`config.mk`:
```
export PLATFORM = ihp-sg13g2
export DESIGN_NAME = ps2_host_tx
export DESIGN_NICKNAME = d
export VERILOG_FILES = /design/src/rtl/ps2_host_tx.sv
export SDC_FILE = /design/constraint.sdc
export NUM_CORES = 1
export LEC_CHECK = 0
export BUFFER_PORTS_ARGS = -buffer_cell sg13g2_buf_4
export CORE_MARGIN = 20
export CORE_UTILIZATION = 50
export DETAILED_ROUTE_END_ITERATION = 16
export PLACE_DENSITY = 0.68
export REMOVE_ABC_BUFFERS = 1
export SLEW_MARGIN = 10
export SYNTH_ARGS = -nofsm -noshare
export SYNTH_HDL_FRONTEND = slang
export SYNTH_SLANG_ARGS = --single-unit
export TNS_END_PERCENT = 30
```
`constraint.sdc`:
```
create_clock -name clk_in -period 4.25 [get_ports clk_in]
set_input_delay 0.85 -clock clk_in [delete_from_list [all_inputs] [get_ports clk_in]]
set_output_delay 0.85 -clock clk_in [all_outputs]
set_load 0.005 [all_outputs]
```
`src/rtl/ps2_host_tx.sv`:
```
// ps2_host_tx: PS/2 host-to-device command transmitter with request-to-send, ACK check and timeout.
module ps2_host_tx #(
    parameter int INHIBIT_CYCLES = 10000,
    parameter int TIMEOUT_CYCLES = 1500000
) (
    input  logic       clk_in,
    input  logic       reset_btn,
    input  logic [7:0] tx_data,
    input  logic       tx_valid,
    output logic       tx_ready,
    input  logic       ps2_clk_i,
    input  logic       ps2_data_i,
    output logic       ps2_clk_oe,
    output logic       ps2_data_oe,
    output logic       busy,
    output logic       tx_done,
    output logic       tx_error,
    output logic [1:0] err_code
);
    localparam int IW = $clog2(INHIBIT_CYCLES + 1);
    localparam int TW = $clog2(TIMEOUT_CYCLES + 1);
    localparam logic [IW-1:0] I_LAST = IW'(INHIBIT_CYCLES - 1);
    localparam logic [TW-1:0] T_LAST = TW'(TIMEOUT_CYCLES - 1);
    typedef enum logic [1:0] {IDLE, INHIBIT, REQ, XFER} state_t;
    state_t state;
    logic [1:0] clk_sync, data_sync;
    logic clk_prev, fe_q, fe;
    logic [8:0] shreg;
    logic [3:0] n, n_next;
    logic [IW-1:0] icnt;
    logic [TW-1:0] tcnt;
    assign fe = clk_prev & ~clk_sync[1];
    assign n_next = n + 4'd1;
    // Lines idle high, so the synchronisers reset to 1 to avoid a spurious edge.
    always_ff @(posedge clk_in or posedge reset_btn) begin
        if (reset_btn) begin
            clk_sync <= 2'b11;
            data_sync <= 2'b11;
            clk_prev <= 1'b1;
            fe_q <= 1'b0;
        end else begin
            clk_sync <= {clk_sync[0], ps2_clk_i};
            data_sync <= {data_sync[0], ps2_data_i};
            clk_prev <= clk_sync[1];
            fe_q <= fe;
        end
    end
    always_ff @(posedge clk_in or posedge reset_btn) begin
        if (reset_btn) begin
            state <= IDLE;
            ps2_clk_oe <= 1'b0;
            ps2_data_oe <= 1'b0;
            busy <= 1'b0;
            tx_ready <= 1'b1;
            tx_done <= 1'b0;
            tx_error <= 1'b0;
            err_code <= 2'b00;
            shreg <= '0;
            n <= '0;
            icnt <= '0;
            tcnt <= '0;
        end else begin
            tx_done <= 1'b0;
            tx_error <= 1'b0;
            case (state)
                IDLE: if (tx_valid && tx_ready) begin
                    shreg <= {~^tx_data, tx_data};
                    state <= INHIBIT;
                    ps2_clk_oe <= 1'b1;
                    ps2_data_oe <= 1'b0;
                    busy <= 1'b1;
                    tx_ready <= 1'b0;
                    err_code <= 2'b00;
                    icnt <= '0;
                end
                INHIBIT: if (icnt == I_LAST) begin
                    state <= REQ;
                    ps2_data_oe <= 1'b1;
                end else begin
                    icnt <= icnt + 1'b1;
                end
                REQ: begin
                    state <= XFER;
                    ps2_clk_oe <= 1'b0;
                    n <= '0;
                    tcnt <= '0;
                end
                XFER: if (fe_q) begin
                    n <= n_next;
                    tcnt <= '0;
                    if (n_next <= 4'd9) begin
                        ps2_data_oe <= ~shreg[0];
                        shreg <= {1'b0, shreg[8:1]};
                    end else if (n_next == 4'd10) begin
                        ps2_data_oe <= 1'b0;
                    end else begin
                        // Edge 11: device ACK is a low data line.
                        state <= IDLE;
                        ps2_data_oe <= 1'b0;
                        busy <= 1'b0;
                        tx_ready <= 1'b1;
                        tx_done <= ~data_sync[1];
                        tx_error <= data_sync[1];
                        if (data_sync[1]) err_code <= 2'b10;
                    end
                end else if (tcnt == T_LAST) begin
                    state <= IDLE;
                    ps2_clk_oe <= 1'b0;
                    ps2_data_oe <= 1'b0;
                    busy <= 1'b0;
                    tx_ready <= 1'b1;
                    tx_error <= 1'b1;
                    err_code <= 2'b01;
                end else begin
                    tcnt <= tcnt + 1'b1;
                end
                default: state <= IDLE;
            endcase
        end
    end
endmodule

```
==> run metrics <==
CP dominant cell by count=buf_1; CTS max path bufs=2; crit path capture type=async pin; r2r endpoint=icnt[12]; final WL=9616 µm; Max Cap Viol=0; Min-Delay Path Class=flip-flop to flip-flop; max-fanout violation count=1; R2R Path Start=icnt[0]; Post-Syn Area per Cell=17.43 µm²; Slew @ Worst Pin=0.5229 ns; CTS clk-pin slew, worst paths=0.03 ns; total setup buffers inserted after CTS=0; setup TNS=0 ns; endpoints failing hold=0; arrival time at the worst endpoint=1.72 ns; gr usage total=6.478%; post-CTS sizing=0; Routed Antenna Nets=0; post-DR vias/cell=6.510; xor and xnor area share after synthesis=5.099%; htree depth=4; post-synthesis mux area share=5.797%; Core Box Area=11530 µm²; Final Slew Violations=0; max frequency=629.7 MHz; Ant. Diodes=0; Final nets=403; period utilisation layout=37.37%; Fillers=608; post-synth top area share=52.44%; Synth area leaders=dfrbpq_1, mux2_1, o21ai_1; simple-gate portion of the synthesized area=22.43%; slowest stage cell on the critical path=buf_1; Clock Latency Late Sink=0.33 ns; YS warnings=1; Min Hold Slack=0.1943 ns; compound-cell area share of the yosys netlist=10.56%; Tapcells=0; initial antenna violation count=0; die area=22300 µm²; Worst path max stage delay=0.26 ns; crit-path cells=buf_4 > inv_1 > buf_1 > buf_1 > buf_1; hold_sp=data_sync[0]; Hold Path Sink=data_sync[1]; Cells after Synth=343; Post-DP HPWL=7169 µm; Initial Utilization=51.84%; worst hold path depth=0; maximum VDD drop=2452 µV; I/O pin cnt=21; Yosys top cell by area=dfrbpq_1; Max-Slew Margin vs Limit=79.15%; post-synth cell types=35; CTS tree=done; share of cells above drive strength 1=12.11%; FP Rows=28; largest family of logic cells by synthesized area=simple AND/OR/NAND/NOR gates; area grow syn2layout=11.93%; Die X=149.3 µm; Worst setup SP type=primary input; vias in the first global route=2633; hold_buf cts=0; GRT Residual Overflow=0; Root Driver=buf_4; global-route wire length before repair=16340 µm; 1st-pass router iterations=4; Setup WS post-layout=2.662 ns; R2R depth=5; Pwr Total=1.285 mW; Final setup viols=0; routed len/inst=24.78 µm; Seq/Total Area, Yosys=52.44%; Worst R2R Setup Slack=2.68 ns; Mapped Area=5978 µm²; worst path required time=4.39 ns; chip height=149.3 µm; failing checks=fanout limit; DRT iter0 DRCs=111; clk_skew=0.004332 ns; final period demand of the worst path=1.588 ns; TritonCTS Buffers=17; RSZ-0062 raised after global routing=no; Num Clock Sinks=64; #FFs+latches synth=64; Vias=2526; Worst Setup Path Type=primary input to async pin; status=finished, violations left; static leakage=340.1 nW; pwr dens=192.0 nW/µm²; pin count of the biggest net entering global routing=17; DR DRC count=0; I/O Buffers=20; Final Wtd Congestion=0.4755; crit-path max FO=8; dpl ws=2.316 ns
-- stage by stage --
stage	area, µm²	std cells	utilization, %
floorplan	5857	330	-
global placement	6300	371	54.63
detailed placement	6300	371	54.63
CTS	6692	388	58.02
global route	6692	388	58.02
finish	6692	388	58.02
-- Yosys cell counts (all sizes together) --
library cell / count
nor2b: 6
mux2: 19
inv: 18
dfrbpq: 64
a21oi: 21
xor2: 7
nand4: 12
or2: 4
nand2b: 5
a21o: 7
and4: 3
or3: 10
nor4: 4
nand3: 17
nor2: 29
a221oi: 1
nand3b: 2
nand2: 25
buf: 13
and3: 3
o21ai: 30
a22oi: 5
xnor2: 14
and2: 8
nor3: 16
-- layout by cell type, fill, tap and decap left out, drive strengths merged --
| master | synthesis | layout |
|---|---|---|
| o21ai | 30 | 30 |
| nand3b | 2 | 2 |
| buf | 13 | 58 |
| nand2 | 25 | 25 |
| inv | 18 | 18 |
| and2 | 8 | 8 |
| a22oi | 5 | 5 |
| a21oi | 21 | 21 |
| mux2 | 19 | 19 |
| nand2b | 5 | 5 |
| xor2 | 7 | 7 |
| nor2b | 6 | 6 |
| nor3 | 16 | 16 |
| a221oi | 1 | 1 |
| and4 | 3 | 3 |
| nor4 | 4 | 4 |
| or2 | 4 | 4 |
| dfrbpq | 64 | 64 |
| nand4 | 12 | 12 |
| nor2 | 29 | 29 |
| a21o | 7 | 7 |
| xnor2 | 14 | 14 |
| nand3 | 17 | 17 |
| or3 | 10 | 10 |
| and3 | 3 | 3 |
-- metal layers --
metal | routed length (µm) | vias to the layer above | track usage, %
Metal5 | 21 | - | 0
Metal4 | 136 | 3 | 0
Metal3 | 4336 | 35 | 10.34
Metal2 | 5122 | 1148 | 16.28
Metal1 | - | 1340 | -
-- cells by family after synthesis --
group / count (synthesis)
DFF: 64
AOI/OAI and AO/OA: 64
buffers and inverters: 31
and+or+nand+nor: 144
xor gates and xnor gates: 21
muxes: 19
-- power breakdown --
part | internal (mW) | switching (mW) | total, mW
combinational | 0.0153 | 0.0158 | 0.0311
sequential | 0.808 | 0.00399 | 0.812
clock | 0.283 | 0.159 | 0.442
total | 1.11 | 0.179 | 1.28
-- how the worst max path moves through the flow --
stage                          from        to  slack (ns)
final                     reset_btn   icnt[3]        2.66
after global routing        icnt[0]  icnt[12]        2.52
after CTS                 reset_btn   icnt[3]        2.65
after detailed placement  reset_btn   icnt[3]        2.32
after global placement    reset_btn   icnt[3]        2.36
after floorplan           reset_btn      busy        2.07
-- worst max-delay path: cells and delay by family --
| kind | cells | cell delay (ns) |
|---|---|---|
| buffers and inverters | 5 | 0.87 |
-- final cells by class --
class                   instances  area, µm²  area share [%]
multi-input cells             248       2624           39.21
clock buffers                  17      391.9           5.857
repair buffers                 41      442.7           6.616
flip-flops and latches         64       3135           46.85
inverters                      18      97.98           1.464
-- flip-flops by register name, summed over array words and instances (netlist names) --
register     count
err_code         2
tcnt            21
tx_ready         1
n                4
ps2_data_oe      1
fe_q             1
data_sync        2
tx_error         1
clk_prev         1
state            2
tx_done          1
ps2_clk_oe       1
shreg            9
icnt            14
busy             1
clk_sync         2
(Power assumes the default switching activity.)
